--- config.mk ---
export PLATFORM = ihp-sg13g2
export DESIGN_NAME = hamming_tx_encoder
export DESIGN_NICKNAME = d
export VERILOG_FILES = /design/src/rtl/hamming_pkg.sv /design/src/rtl/hamming_tx_encoder.sv
export SDC_FILE = /design/constraint.sdc
export NUM_CORES = 1
export LEC_CHECK = 0
export ABC_AREA = 1
export BUFFER_PORTS_ARGS = -buffer_cell sg13g2_buf_4
export CORE_MARGIN = 35
export CORE_UTILIZATION = 55
export CTS_CLUSTER_SIZE = 6
export DETAILED_ROUTE_END_ITERATION = 10
export PLACE_DENSITY = 0.81
export RECOVER_POWER = 100
export SYNTH_ARGS = -nofsm -noshare
export SYNTH_HDL_FRONTEND = slang
export SYNTH_SLANG_ARGS = --single-unit
export TNS_END_PERCENT = 1
--- constraint.sdc ---
create_clock -name clk -period 1.5 [get_ports clk]
set_input_delay 0.075 -clock clk [delete_from_list [all_inputs] [get_ports clk]]
set_output_delay 0.075 -clock clk [all_outputs]
set_load 0.1 [all_outputs]
--- src/rtl/hamming_pkg.sv ---
// Shared [7,4] Hamming types and encode helpers used by the transmit encoder and the matching decoder.
package hamming_pkg;

  typedef logic [3:0] nibble_t;
  typedef logic [6:0] codeword_t;

  typedef enum logic [1:0] {
    IDLE = 2'd0,
    HI   = 2'd1,
    LO   = 2'd2
  } enc_state_t;

  localparam logic [2:0] INJ_NONE = 3'd7;

  // Data occupies c[6:3]; c[2:0] are the parities the decoder recomputes for its syndrome.
  function automatic codeword_t hamming74_encode(input nibble_t d);
    codeword_t c;
    c[6] = d[3];
    c[5] = d[2];
    c[4] = d[1];
    c[3] = d[0];
    c[2] = d[3] ^ d[2] ^ d[0];
    c[1] = d[3] ^ d[1] ^ d[0];
    c[0] = d[2] ^ d[1] ^ d[0];
    return c;
  endfunction

  function automatic codeword_t hamming74_inj_mask(input logic en, input logic [2:0] pos);
    codeword_t m;
    m = '0;
    if (en && (pos != INJ_NONE)) begin
      m[pos] = 1'b1;
    end
    return m;
  endfunction

endpackage

--- src/rtl/hamming_tx_encoder.sv ---
// Streaming [7,4] Hamming transmitter: one byte in, two registered codewords out (high nibble first),
// with optional single-bit error injection applied identically to both codewords of a byte.
module hamming_tx_encoder
  import hamming_pkg::*;
#(
  parameter int CNT_W = 16
) (
  input  logic             clk,
  input  logic             rst_n,
  input  logic             in_valid,
  output logic             in_ready,
  input  logic [7:0]       in_byte,
  input  logic             inj_en,
  input  logic [2:0]       inj_pos,
  output logic             out_valid,
  input  logic             out_ready,
  output logic [6:0]       out_code,
  output logic             out_last,
  output logic [CNT_W-1:0] cw_count
);

  enc_state_t       state_q, state_d;
  codeword_t        code_q, code_d;
  logic             last_q, last_d;
  nibble_t          lo_nib_q, lo_nib_d;
  logic             inj_en_q, inj_en_d;
  logic [2:0]       inj_pos_q, inj_pos_d;
  logic [CNT_W-1:0] cnt_q, cnt_d;

  codeword_t new_hi_code;
  codeword_t lo_code;
  logic      out_fire;

  assign new_hi_code = hamming74_encode(nibble_t'(in_byte[7:4])) ^ hamming74_inj_mask(inj_en, inj_pos);
  assign lo_code     = hamming74_encode(lo_nib_q) ^ hamming74_inj_mask(inj_en_q, inj_pos_q);
  assign out_fire    = (state_q != IDLE) && out_ready;

  // in_ready is gated by rst_n so nothing is accepted during a reset edge.
  always_comb begin
    in_ready = 1'b0;
    case (state_q)
      IDLE:    in_ready = rst_n;
      LO:      in_ready = rst_n & out_ready;
      default: in_ready = 1'b0;
    endcase
  end

  always_comb begin
    state_d   = state_q;
    code_d    = code_q;
    last_d    = last_q;
    lo_nib_d  = lo_nib_q;
    inj_en_d  = inj_en_q;
    inj_pos_d = inj_pos_q;
    cnt_d     = out_fire ? cnt_q + CNT_W'(1) : cnt_q;

    case (state_q)
      IDLE: begin
        if (in_valid) begin
          lo_nib_d  = nibble_t'(in_byte[3:0]);
          inj_en_d  = inj_en;
          inj_pos_d = inj_pos;
          code_d    = new_hi_code;
          last_d    = 1'b0;
          state_d   = HI;
        end
      end
      HI: begin
        if (out_ready) begin
          code_d  = lo_code;
          last_d  = 1'b1;
          state_d = LO;
        end
      end
      LO: begin
        if (out_ready && in_valid) begin
          lo_nib_d  = nibble_t'(in_byte[3:0]);
          inj_en_d  = inj_en;
          inj_pos_d = inj_pos;
          code_d    = new_hi_code;
          last_d    = 1'b0;
          state_d   = HI;
        end else if (out_ready) begin
          state_d = IDLE;
        end
      end
      default: state_d = IDLE;
    endcase
  end

  always_ff @(posedge clk) begin
    if (!rst_n) begin
      state_q   <= IDLE;
      code_q    <= '0;
      last_q    <= 1'b0;
      lo_nib_q  <= '0;
      inj_en_q  <= 1'b0;
      inj_pos_q <= '0;
      cnt_q     <= '0;
    end else begin
      state_q   <= state_d;
      code_q    <= code_d;
      last_q    <= last_d;
      lo_nib_q  <= lo_nib_d;
      inj_en_q  <= inj_en_d;
      inj_pos_q <= inj_pos_d;
      cnt_q     <= cnt_d;
    end
  end

  assign out_valid = (state_q != IDLE);
  assign out_code  = code_q;
  assign out_last  = last_q;
  assign cw_count  = cnt_q;

endmodule

--- ihp-sg13g2_excerpts/config.mk ---
# Some lines of ihp-sg13g2/config.mk
# The design's config.mk overrides what is set with ?=.
export DONT_USE_CELLS += \
sg13g2_lgcp_1 \
sg13g2_sighold \
sg13g2_slgcp_1 \
sg13g2_dfrbp_2
export IO_PLACER_V ?= Metal2
export IO_PLACER_H ?= Metal3
export MIN_ROUTING_LAYER    ?= Metal2
export MAX_ROUTING_LAYER    ?= Metal5
--- ihp-sg13g2_excerpts/tech.lef ---
# Some lines of ihp-sg13g2/lef/sg13g2_tech.lef
LAYER Metal1
  TYPE ROUTING ;
  DIRECTION HORIZONTAL ;
  PITCH 0.42 ;
  WIDTH 0.16 ;
END Metal1
LAYER Metal2
  TYPE ROUTING ;
  DIRECTION VERTICAL ;
  PITCH 0.48 ;
  WIDTH 0.20 ;
END Metal2
LAYER Metal3
  TYPE ROUTING ;
  DIRECTION HORIZONTAL ;
  PITCH 0.42 ;
  WIDTH 0.20 ;
END Metal3
LAYER Metal4
  TYPE ROUTING ;
  DIRECTION VERTICAL ;
  PITCH 0.48 ;
  WIDTH 0.20 ;
END Metal4
LAYER Metal5
  TYPE ROUTING ;
  DIRECTION HORIZONTAL ;
  PITCH 0.42 ;
  WIDTH 0.20 ;
END Metal5
# Some lines of ihp-sg13g2/lef/sg13g2_stdcell.lef
SITE CoreSite
  CLASS CORE ;
  SIZE 0.48 BY 3.78 ;
END CoreSite
--- ihp-sg13g2_excerpts/setRC.tcl ---
# Some lines of ihp-sg13g2/setRC.tcl
# Resistance in kohm and capacitance in pF, per um of wire. Final timing uses extracted values instead.
set_layer_rc -layer Metal2 -resistance 2.53519E-03 -capacitance 1.69121E-04
set_layer_rc -layer Metal3 -resistance 1.54329E-03 -capacitance 1.82832E-04
set_layer_rc -layer Metal4 -resistance 6.31424E-04 -capacitance 1.66454E-04
set_layer_rc -layer Metal5 -resistance 6.84051E-04 -capacitance 8.57431E-05
set_wire_rc -signal -resistance 2.07259E-03 -capacitance 1.73072E-04
set_wire_rc -clock -resistance 2.48603E-03 -capacitance 1.44812E-04
--- ihp-sg13g2_excerpts/cells.lib ---
/* Excerpt of the cell library that the flow read, with its values unchanged. Cells: for some kinds
   of gate, the type with the most total area after synthesis (run 1). It also covers part of the
   worst setup path after synthesis (run 1). Some of that path's arcs have their delay table, with
   only the index points near the path's slews and loads. The other tables are samples, cut to their
   first index points. Everything else is left out. */
/* ihp-sg13g2/lib/sg13g2_stdcell_typ_1p20V_25C.lib */
library (sg13g2_stdcell_typ_1p20V_25C) {
  delay_model : table_lookup;
  capacitive_load_unit (1,pf);
  leakage_power_unit : "1pW";
  time_unit : "1ns";
  voltage_unit : "1V";
  input_threshold_pct_fall : 50;
  input_threshold_pct_rise : 50;
  nom_temperature : 25;
  nom_voltage : 1.2;
  output_threshold_pct_fall : 50;
  output_threshold_pct_rise : 50;
  slew_lower_threshold_pct_fall : 20;
  slew_lower_threshold_pct_rise : 20;
  slew_upper_threshold_pct_fall : 80;
  slew_upper_threshold_pct_rise : 80;
  operating_conditions (sg13g2_stdcell_typ_1p20V_25C) {
    process : 1;
    temperature : 25;
    voltage : 1.2;
  }
  power_lut_template (POWER_7x7ds1) {
    variable_1 : input_transition_time;
    variable_2 : total_output_net_capacitance;
  }
  lu_table_template (TIMING_DELAY_7x7ds1) {
    variable_1 : input_net_transition;
    variable_2 : total_output_net_capacitance;
  }
  power_lut_template (passive_POWER_7x1ds1) {
    variable_1 : input_transition_time;
  }
  cell (sg13g2_a21oi_1) {
    area : 9.072;
    cell_leakage_power : 114.477;
    pin (Y) {
      direction : "output";
      function : "!((A1*A2)+B1)";
      internal_power () {
        related_pin : "B1";
        rise_power (POWER_7x7ds1) {
          index_1 ("0.0186, 0.0966");
          index_2 ("0.001, 0.0234");
          values ( \
            "0.00220478, 0.00264468", \
            "0.00214634, 0.00240001" \
          );
        }
      }
    }
    pin (A1) {
      direction : "input";
      capacitance : 0.00301392;
    }
    pin (A2) {
      direction : "input";
      capacitance : 0.00304949;
    }
    pin (B1) {
      direction : "input";
      capacitance : 0.00287829;
    }
  }
  cell (sg13g2_and2_1) {
    area : 9.072;
    pin (X) {
      direction : "output";
      function : "(A*B)";
      timing () {
        related_pin : "A";
        timing_sense : positive_unate;
        timing_type : combinational;
        cell_rise (TIMING_DELAY_7x7ds1) {
          index_1 ("0.0966, 0.174, 0.3294");
          index_2 ("0.001, 0.0234");
          values ( \
            "0.0984872, 0.168245", \
            "0.119611, 0.190195", \
            "0.149466, 0.222967" \
          );
        }
      }
    }
    pin (A) {
      direction : "input";
      capacitance : 0.00254256;
    }
    pin (B) {
      direction : "input";
      capacitance : 0.00253612;
    }
  }
  cell (sg13g2_dfrbpq_1) {
    area : 48.9888;
    cell_leakage_power : 510.516;
    pin (Q) {
      direction : "output";
      function : "IQ";
      timing () {
        related_pin : "CLK";
        timing_sense : non_unate;
        timing_type : rising_edge;
        cell_rise (TIMING_DELAY_7x7ds1) {
          index_1 ("0.0186, 0.0966");
          index_2 ("0.039, 0.0648, 0.108");
          values ( \
            "0.264872, 0.336742, 0.456284", \
            "0.303134, 0.374646, 0.494267" \
          );
        }
      }
    }
    pin (CLK) {
      direction : "input";
      capacitance : 0.00276968;
      internal_power () {
        rise_power (passive_POWER_7x1ds1) {
          index_1 ("0.0186, 0.0966");
          values ( \
            "0.0110468, 0.0106605" \
          );
        }
      }
    }
    pin (D) {
      direction : "input";
      capacitance : 0.00141962;
    }
    pin (RESET_B) {
      direction : "input";
      capacitance : 0.00508666;
    }
    ff (IQ,IQN) {
      clear : "RESET_B'";
      clocked_on : "CLK";
      next_state : "D";
    }
  }
  cell (sg13g2_inv_1) {
    area : 5.4432;
    pin (Y) {
      direction : "output";
      function : "!(A)";
      timing () {
        related_pin : "A";
        timing_sense : negative_unate;
        timing_type : combinational;
        cell_fall (TIMING_DELAY_7x7ds1) {
          index_1 ("0.3294, 0.6408, 1.263");
          index_2 ("0.001, 0.0234");
          values ( \
            "0.0639681, 0.20284", \
            "0.0825663, 0.278092", \
            "0.10692, 0.382434" \
          );
        }
      }
    }
    pin (A) {
      direction : "input";
      capacitance : 0.00286745;
    }
  }
  cell (sg13g2_nand4_1) {
    area : 10.8864;
    pin (Y) {
      direction : "output";
      function : "!(A*B*C*D)";
      timing () {
        related_pin : "A";
        timing_sense : negative_unate;
        timing_type : combinational;
        cell_fall (TIMING_DELAY_7x7ds1) {
          index_1 ("0.0186, 0.0966, 0.174");
          index_2 ("0.001, 0.0234");
          values ( \
            "0.0571422, 0.23621", \
            "0.0832838, 0.269501", \
            "0.101703, 0.302745" \
          );
        }
      }
    }
    pin (A) {
      direction : "input";
      capacitance : 0.00287103;
    }
    pin (B) {
      direction : "input";
      capacitance : 0.00301034;
    }
    pin (C) {
      direction : "input";
      capacitance : 0.00302907;
    }
    pin (D) {
      direction : "input";
      capacitance : 0.00299934;
    }
  }
  cell (sg13g2_nor2_1) {
    area : 7.2576;
    pin (Y) {
      direction : "output";
      function : "!(A+B)";
      timing () {
        related_pin : "B";
        timing_sense : negative_unate;
        timing_type : combinational;
        cell_rise (TIMING_DELAY_7x7ds1) {
          index_1 ("0.174, 0.3294");
          index_2 ("0.001, 0.0234, 0.039");
          values ( \
            "0.0706742, 0.236449, 0.327929", \
            "0.0875366, 0.294866, 0.395804" \
          );
        }
      }
    }
    pin (A) {
      direction : "input";
      capacitance : 0.00304068;
    }
    pin (B) {
      direction : "input";
      capacitance : 0.00291906;
    }
  }
  cell (sg13g2_nor3_1) {
    area : 9.072;
    cell_leakage_power : 95.0841;
    pin (Y) {
      direction : "output";
      function : "!(A+B+C)";
      timing () {
        related_pin : "C";
        timing_sense : negative_unate;
        timing_type : combinational;
        cell_rise (TIMING_DELAY_7x7ds1) {
          index_1 ("0.0186, 0.0966, 0.174");
          index_2 ("0.001, 0.0234, 0.039");
          values ( \
            "0.05497, 0.255903, 0.392517", \
            "0.079928, 0.28532, 0.42247", \
            "0.0963977, 0.315647, 0.452484" \
          );
        }
      }
    }
    pin (A) {
      direction : "input";
      capacitance : 0.00301098;
    }
    pin (B) {
      direction : "input";
      capacitance : 0.00302226;
    }
    pin (C) {
      direction : "input";
      capacitance : 0.00289876;
    }
  }
  cell (sg13g2_nor3_2) {
    area : 16.3296;
    pin (Y) {
      direction : "output";
      function : "!(A+B+C)";
      timing () {
        related_pin : "C";
        timing_sense : negative_unate;
        timing_type : combinational;
        cell_rise (TIMING_DELAY_7x7ds1) {
          index_1 ("0.174, 0.3294");
          index_2 ("0.001, 0.0468, 0.078");
          values ( \
            "0.0837911, 0.313448, 0.451341", \
            "0.103388, 0.372808, 0.514885" \
          );
        }
      }
    }
    pin (A) {
      direction : "input";
      capacitance : 0.00575969;
    }
    pin (B) {
      direction : "input";
      capacitance : 0.0057518;
    }
    pin (C) {
      direction : "input";
      capacitance : 0.00557185;
    }
  }
  cell (sg13g2_o21ai_1) {
    area : 9.072;
    cell_leakage_power : 126.64;
    pin (Y) {
      direction : "output";
      function : "!((A1+A2)*B1)";
    }
    pin (A1) {
      direction : "input";
      capacitance : 0.00337155;
    }
    pin (A2) {
      direction : "input";
      capacitance : 0.0033406;
    }
    pin (B1) {
      direction : "input";
      capacitance : 0.00320963;
    }
  }
  cell (sg13g2_xnor2_1) {
    area : 14.5152;
    cell_leakage_power : 194.767;
    pin (Y) {
      direction : "output";
      function : "!(A^B)";
    }
    pin (A) {
      direction : "input";
      capacitance : 0.00562179;
    }
    pin (B) {
      direction : "input";
      capacitance : 0.00508831;
    }
  }
}
* The excerpt's cells in the synthesized netlist (run 1)
** Instances and area
- dfrbpq_1 :: count 34, total area 1665.6 um^2
- a21oi_1 :: count 28, total area 254.0 um^2
- nor3_1 :: count 23, total area 208.7 um^2
- o21ai_1 :: count 23, total area 208.7 um^2
- xnor2_1 :: count 12, total area 174.2 um^2
- inv_1 :: count 30, total area 163.3 um^2
- nor2_1 :: count 22, total area 159.7 um^2
- nor3_2 :: count 3, total area 49.0 um^2
- nand4_1 :: count 4, total area 43.5 um^2
- and2_1 :: count 1, total area 9.1 um^2
- other types (14) :: count 49, total area 426.3 um^2
- all cells :: count 229, total area 3362.0 um^2

* Worst setup path after synthesis (run 1), arc by arc
Ideal clock, no wire load.
** Launch
- Kind :: reg-to-reg
- Launch clock arrival :: 0.0000 ns
** Arcs
- dfrbpq_1 :: timing arc CLK -> Q, edges rise -> rise, slew at the input 0.0000 ns, load 0.1059 pF, arc delay 0.4415 ns
- inv_1 :: timing arc A -> Y, edges rise -> fall, slew at the input 0.4340 ns, load 0.0089 pF, arc delay 0.1259 ns
- nor3_2 :: timing arc A -> Y, edges fall -> rise, slew at the input 0.0988 ns, load 0.0029 pF, arc delay 0.1039 ns
- nand4_1 :: timing arc A -> Y, edges rise -> fall, slew at the input 0.0693 ns, load 0.0111 pF, arc delay 0.1566 ns
- nor3_2 :: timing arc C -> Y, edges fall -> rise, slew at the input 0.2049 ns, load 0.0118 pF, arc delay 0.1439 ns
- nand4_1 :: timing arc A -> Y, edges rise -> fall, slew at the input 0.1342 ns, load 0.0111 pF, arc delay 0.1791 ns
- nor2_1 :: timing arc B -> Y, edges fall -> rise, slew at the input 0.2067 ns, load 0.0086 pF, arc delay 0.1330 ns
- and2_1 :: timing arc A -> X, edges rise -> rise, slew at the input 0.1171 ns, load 0.0060 pF, arc delay 0.1196 ns
- nor2_1 :: timing arc B -> Y, edges rise -> fall, slew at the input 0.0484 ns, load 0.0028 pF, arc delay 0.0350 ns
- nor3_1 :: timing arc C -> Y, edges fall -> rise, slew at the input 0.0813 ns, load 0.0014 pF, arc delay 0.0788 ns
** At the end point
- Arrival :: 1.5174 ns
- Required time :: 1.3686 ns
- Setup slack :: -0.1488 ns

==> results of run 1 <==
kinds of logic (layout without fill, tap and decap cells):
logic type      count (synthesis)  in the layout  share of synthesized area (%)
buf+inv                        38            103                           6.58
flops                          34             34                           49.5
xor+xnor                       14             14                           6.04
other cells                     1             34                          0.216
simple gates                   88             88                           22.8
compound gates                 54             54                           14.8
state kept, by name, summed over array words and instances (netlist names):
name       cells
state_q        2
inj_pos_q      3
inj_en_q       1
lo_nib_q       4
out_last       1
out_code       7
cw_count      16
area by class of cell:
class	instances	area [µm²]
clock buffer	10	138
tie	34	247
timing repair buffer	56	532
clock inverter	6	32.7
sequential	34	1680
inverter	31	171
fill	260	1320
multi-input combinational	156	1470
stage by stage:
step / worst slack (ps) / cell area, µm² / setup TNS [ps] / power [W] / hold slack, ps
3_3_place_gp: 167 / 4240 / 0 / 0.00164 / 240
5_1_grt: -16.6 / 4260 / -16.6 / 0.00214 / 6.46
2_1_floorplan: 29.3 / 3610 / 0 / 0.00154 / 214
3_5_place_dp: 56.5 / 4240 / 0 / 0.00165 / 246
6_report: 70.0 / 4260 / 0 / 0.00207 / 18.3
4_1_cts: 41.2 / 4410 / 0 / 0.00210 / 6.32
synth_stat cells:
master	count
nand2b_1	1
nand2_2	1
xor2_1	2
a22oi_1	2
xnor2_1	12
nand2_1	16
o21ai_1	23
nand3_1	7
nor2_1	22
and2_1	1
buf_1	7
a21o_1	1
nor3_2	3
inv_2	1
dfrbpq_1	34
a21oi_1	28
nor2b_1	5
inv_1	30
nor2_2	2
or2_1	2
nor3_1	23
nand3b_1	1
nand4_1	4
tiehi	1
worst max path at each step:
stage	from	to	slack, ps	cells after the start
after global placement	state_q[1]	cw_count[13]	170	9
after floorplan	cw_count[2]	cw_count[13]	30	9
after CTS	state_q[1]	cw_count[15]	40	9
after detailed placement	state_q[0]	cw_count[15]	60	9
final	cw_count[0]	cw_count[15]	70	10
after global routing	cw_count[0]	cw_count[15]	-20	10
where the power goes:
part	total, W	switching, W	internal, W
clock network	0.000458	0.000219	0.000239
logic	0.000309	0.000220	0.0000894
registers	0.00130	0.0000237	0.00128
critical path, delay by kind of cell, from the launching register on:
kind | cells | cell delay (ps)
flops | 1 | 210
buf+inv | 1 | 120
simple gates | 9 | 1010
per-layer routing:
layer	track usage, %	routed length, µm	share of wire (%)	vias up
Metal2	11.7	3940	54	757
Metal1	-	-	-	947
Metal5	0	0	0	-
Metal3	7.00	3110	43	41
Metal4	0	183	2.5	0
timing repair:
item	4_1_cts	5_1_grt
endpoints found under the setup margin	0	4
endpoints found under the hold margin	0	0
setup buffers	0	3
==> flow_summary_export.csv, run 1 <==
group,metric,value,unit
outcome,status,"complete, no violations",
sta,slew_headroom,82.4,%
worst_setup_path,r2r_slack,70,ps
min_path,min_path_type,"primary input to flop",
final_layout,fin_util,76.3,%
worst_setup_path,setup.worst_path.start_class,"flop",
worst_setup_path,critPathCaptureType,"flop",
detailed_routing,viasPerCell,5.34,
synthesis,seq_area_frac_synth,49.5,%
floorplan,die_width,148,µm
synthesis,synth_top_area_share,49.5,%
global_routing,overflow,0,
final_layout,final_common_cell,"buf_1",
clock_tree,cts_tree,"built",
clock_tree,clk_pin_slew_worst_paths,40,ps
worst_setup_path,cp_max_fo,4,
floorplan,start_util,60.2,%
sta,hold_viol_final,0,
synthesis,avgSynthCellArea,14.7,µm²
sta,drv_fanout,0,
flow_run,drv_cap,0,
min_path,holdPathStages,3,
detailed_routing,wl_per_cell,22.1,µm
worst_setup_path,r2r_cells,10,
clock_tree,ctsHoldBuffers,0,
pwr,p_leak,103,nW
worst_setup_path,r2r-start,"cw_count[0]",
global_routing,first_global_vias,1709,
global_routing,grt_max_degree,9,
sta,max_freq,0.699,GHz
clock_tree,clk_path_buf_depth,2,
detailed_routing,vias,1745,
worst_setup_path,critical_path_arrival,1530,ps
worst_setup_path,path_common_cell,"nor3_2",
final_layout,final_nets,338,
sta,min_period,1430,ps
placed_design,dp.cells,308,
synthesis,netlist_instances,229,
pwr,ir_worst_vdd,5350,µV
sta,report.final.slew_viol_count,0,
floorplan,ioPinCount,42,
worst_setup_path,r2r-end,"cw_count[15]",
worst_setup_path,cp_slowest_cell,"dfrbpq_2",
min_path,min_to,"cw_count[15]",
worst_setup_path,worstPathCellList,"nand2_2 > nor3_2 > nand4_1 > nor3_2 > nand4_1 > buf_2 > nor3_2 > nand2_1 > nand2b_1 > nor2b_1",
detailed_routing,drc,0,
synthesis,yosys.area.top_type,"dfrbpq_1",
min_path,min_from,"rst_n",
sta,setup_violations,0,
worst_setup_path,required,1600,ps
global_routing,grt_pass1_wl,11.0,mm
detailed_routing,antenna_left,0,
detailed_routing,drt_iter0_drc,129,
global_routing,antenna_found_initial,0,
floorplan,placementRows,19,
sta,worst_slew_pin_slew,442,ps
floorplan,taps,0,
placed_design,gp_congestion,0.502,
sta,fin_crit_sh,95.3,%
worst_setup_path,cpPeakStageDelay,210,ps
clock_tree,cts_made_buffers,9,
final_layout,syn_to_final_growth,26.8,%
pwr,power_density,486,nW/µm²
floorplan,core_area,5580,µm²
synthesis,netlist_area,3360,µm²
synthesis,post_synth_num_cell_types,24,
sta,rsz0062_at_grt,"yes",
clock_tree,cts.sinks,34,
worst_setup_path,critPathKind,"flop to flop",
placed_design,portBuffers,41,
placed_design,dpl.hpwl,6.04,mm
detailed_routing,drt_first_pass_iters,4,
clock_tree,htree_levels,3,
synthesis,ys_warn_count,1,
global_routing,track_usage,4.55,%
synthesis,synth_area_leaders,"dfrbpq_1 (50%), a21oi_1 (7.6%), nor3_1 (6.2%)",
clock_tree,clk_latency,220,ps
clock_tree,post_cts_resize_count,0,
final_layout,drive_gt1_share,12.2,%
clock_tree,cts.root.buffer_cell,"buf_4",
sta,finalClockSkew,3.12,ps
final_layout,stdcell_count,327,
final_layout,most-common-layout-cells,"buf_1 (39), inv_1 (36), tiehi (34), a21oi_1 (28), dfrbpq_1 (28)",
detailed_routing,wirelength,7.23,mm
floorplan,die_area,22000,µm²
final_layout,n_antenna_cell,0,
floorplan,die_y,148,µm
synthesis,synth-seq-cells,34,
No activity file was read; power rests on OpenSTA's default activity.
==> run 2, diff against run 1 <==
--- a/config.mk
+++ b/config.mk
@@ -7,11 +7,13 @@
 export LEC_CHECK = 0
 export ABC_AREA = 1
 export BUFFER_PORTS_ARGS = -buffer_cell sg13g2_buf_4
+export CELL_PAD_IN_SITES_DETAIL_PLACEMENT = 0
+export CELL_PAD_IN_SITES_GLOBAL_PLACEMENT = 1
 export CORE_MARGIN = 35
-export CORE_UTILIZATION = 55
+export CORE_UTILIZATION = 42
 export CTS_CLUSTER_SIZE = 6
 export DETAILED_ROUTE_END_ITERATION = 10
-export PLACE_DENSITY = 0.81
+export PLACE_DENSITY_LB_ADDON = 0.1
 export RECOVER_POWER = 100
 export SYNTH_ARGS = -nofsm -noshare
 export SYNTH_HDL_FRONTEND = slang
==> run 2 against run 1 <==
Effect of this change:
- clock power hardly changed
- highest routed layer is now Metal5
- wire length is 8.5% lower
- via count is 6.1% lower
- critical endpoint unchanged
- critical path depth stayed put
==> flow_summary_export.csv, run 2 (same netlist as run 1, synthesis figures left out) <==
group,metric,value,unit
outcome,status,"complete, no violations",
worst_setup_path,cpPeakStageDelay,200,ps
sta,tns,0,ps
worst_setup_path,critical_path_arrival,1440,ps
final_layout,final_nets,337,
global_routing,grt_max_degree,9,
sta,finalClockSkew,3.00,ps
pwr,finalPower,0.00206,W
final_layout,fin_util,57.2,%
detailed_routing,vias,1639,
placed_design,portBuffers,41,
floorplan,die_area,25400,µm²
flow_run,drv_cap,0,
clock_tree,cts.sinks,34,
final_layout,drive_gt1_share,11.3,%
final_layout,stdcell_count,326,
worst_setup_path,worstPathCellList,"nand2_2 > nor3_2 > nand4_1 > nor3_2 > nand4_1 > buf_4 > nor3_2 > nand2_1 > nand2b_1 > nor2b_1",
worst_setup_path,required,1600,ps
final_layout,final_common_cell,"buf_1",
sta,drv_fanout,0,
placed_design,dpl.hpwl,5.52,mm
worst_setup_path,cp_slowest_cell,"dfrbpq_2",
placed_design,dp.cells,308,
worst_setup_path,critPathCaptureType,"flop",
global_routing,antenna_found_initial,0,
floorplan,die_y,159,µm
pwr,p_leak,212,nW
sta,max_freq,0.749,GHz
sta,setup_violations,0,
global_routing,first_global_vias,1686,
sta,fin_crit_sh,89.0,%
final_layout,n_antenna_cell,0,
clock_tree,post-cts-setup-buffer-count,0,
worst_setup_path,path_common_cell,"nor3_2",
pwr,ir_worst_vdd,2660,µV
clock_tree,post_cts_resize_count,0,
floorplan,taps,0,
sta,min_period,1330,ps
floorplan,placementRows,22,
worst_setup_path,critPathKind,"flop to flop",
clock_tree,clk_path_buf_depth,2,
detailed_routing,viasPerCell,5.03,
worst_setup_path,cp_max_fo,4,
clock_tree,ctsHoldBuffers,0,
global_routing,overflow,0,
sta,hold_viol_final,0,
detailed_routing,drt_iter0_drc,70,
sta,report.final.slew_viol_count,0,
final_layout,fillers,437,
clock_tree,clk_pin_slew_worst_paths,40,ps
worst_setup_path,setup.worst_path.start_class,"flop",
pwr,power_density,486,nW/µm²
detailed_routing,drt_first_pass_iters,4,
floorplan,start_util,45.3,%
floorplan,ioPinCount,42,
worst_setup_path,crit_buf_inv,1,
clock_tree,clk_latency,220,ps
detailed_routing,wirelength,6.62,mm
clock_tree,cts_made_buffers,9,
worst_setup_path,critPathTopFamily,"simple AND/OR/NAND/NOR gates",
detailed_routing,wl_per_cell,20.3,µm
floorplan,core_area,7420,µm²
placed_design,gp_congestion,0.495,
floorplan,die_width,159,µm
global_routing,grt_pass1_wl,10.4,mm
clock_tree,htree_levels,3,
clock_tree,cts.root.buffer_cell,"buf_4",
final_layout,syn_to_final_growth,26.2,%
sta,slew_headroom,82.3,%
detailed_routing,drc,0,
global_routing,track_usage,3.65,%
clock_tree,cts_tree,"built",
final_layout,most-common-layout-cells,"buf_1 (40), inv_1 (36), tiehi (34), a21oi_1 (28), dfrbpq_1 (28)",
final_layout,largest_reg_flops,16,
sta,worst_slew_pin_slew,443,ps
detailed_routing,antenna_left,0,
min_path,min_path_type,"primary input to flop",
[run 2: power breakdown]
part           internal, W  switching (W)  total (W)
logic            0.0000877       0.000214   0.000302
registers          0.00128      0.0000222    0.00130
clock network     0.000239       0.000221   0.000460
[run 2: worst min-delay path: cells and delay by family]
family	cells	cell delay, ps
buffers and inverters	1	60
AO/OA/AOI/OAI	2	110
[run 2: area by class of cell]
cell class / instances / area, µm² / share of cell area (%)
flip-flops and latches: 34 / 1680 / 39.5
multi-input cells: 156 / 1460 / 34.5
repair buffers: 55 / 515 / 12.1
tie cells: 34 / 247 / 5.81
inverters: 31 / 171 / 4.02
clock buffers: 10 / 138 / 3.25
clock inverters: 6 / 32.7 / 0.770
[run 2: worst paths after layout]
kind               start      endpoint  slack, ps  cells past startpoint
max          cw_count[0]  cw_count[15]        170                     10
min           in_byte[1]   lo_nib_q[1]         60                      3
max reg2reg  cw_count[0]  cw_count[15]        170                     10
min reg2reg     out_last      out_last        310                      2
[run 2: metal layers]
metal   routed length (µm)  global-route usage [%]  up-vias
Metal1                   -                       -      945
Metal2                3520                    8.65      682
Metal3                3050                    6.22       10
Metal4                  49                       0        2
Metal5                   2                       0        -
[run 2: metrics by stage]
stage / hold WS, ps / area, µm² / setup slack (ps)
2_1_floorplan: 214 / 3610 / 29.3
3_3_place_gp: 281 / 4240 / 140
3_5_place_dp: 284 / 4240 / 79.8
4_1_cts: 42.8 / 4410 / 70.8
5_1_grt: 34.7 / 4240 / -22.4
6_report: 55.4 / 4240 / 165
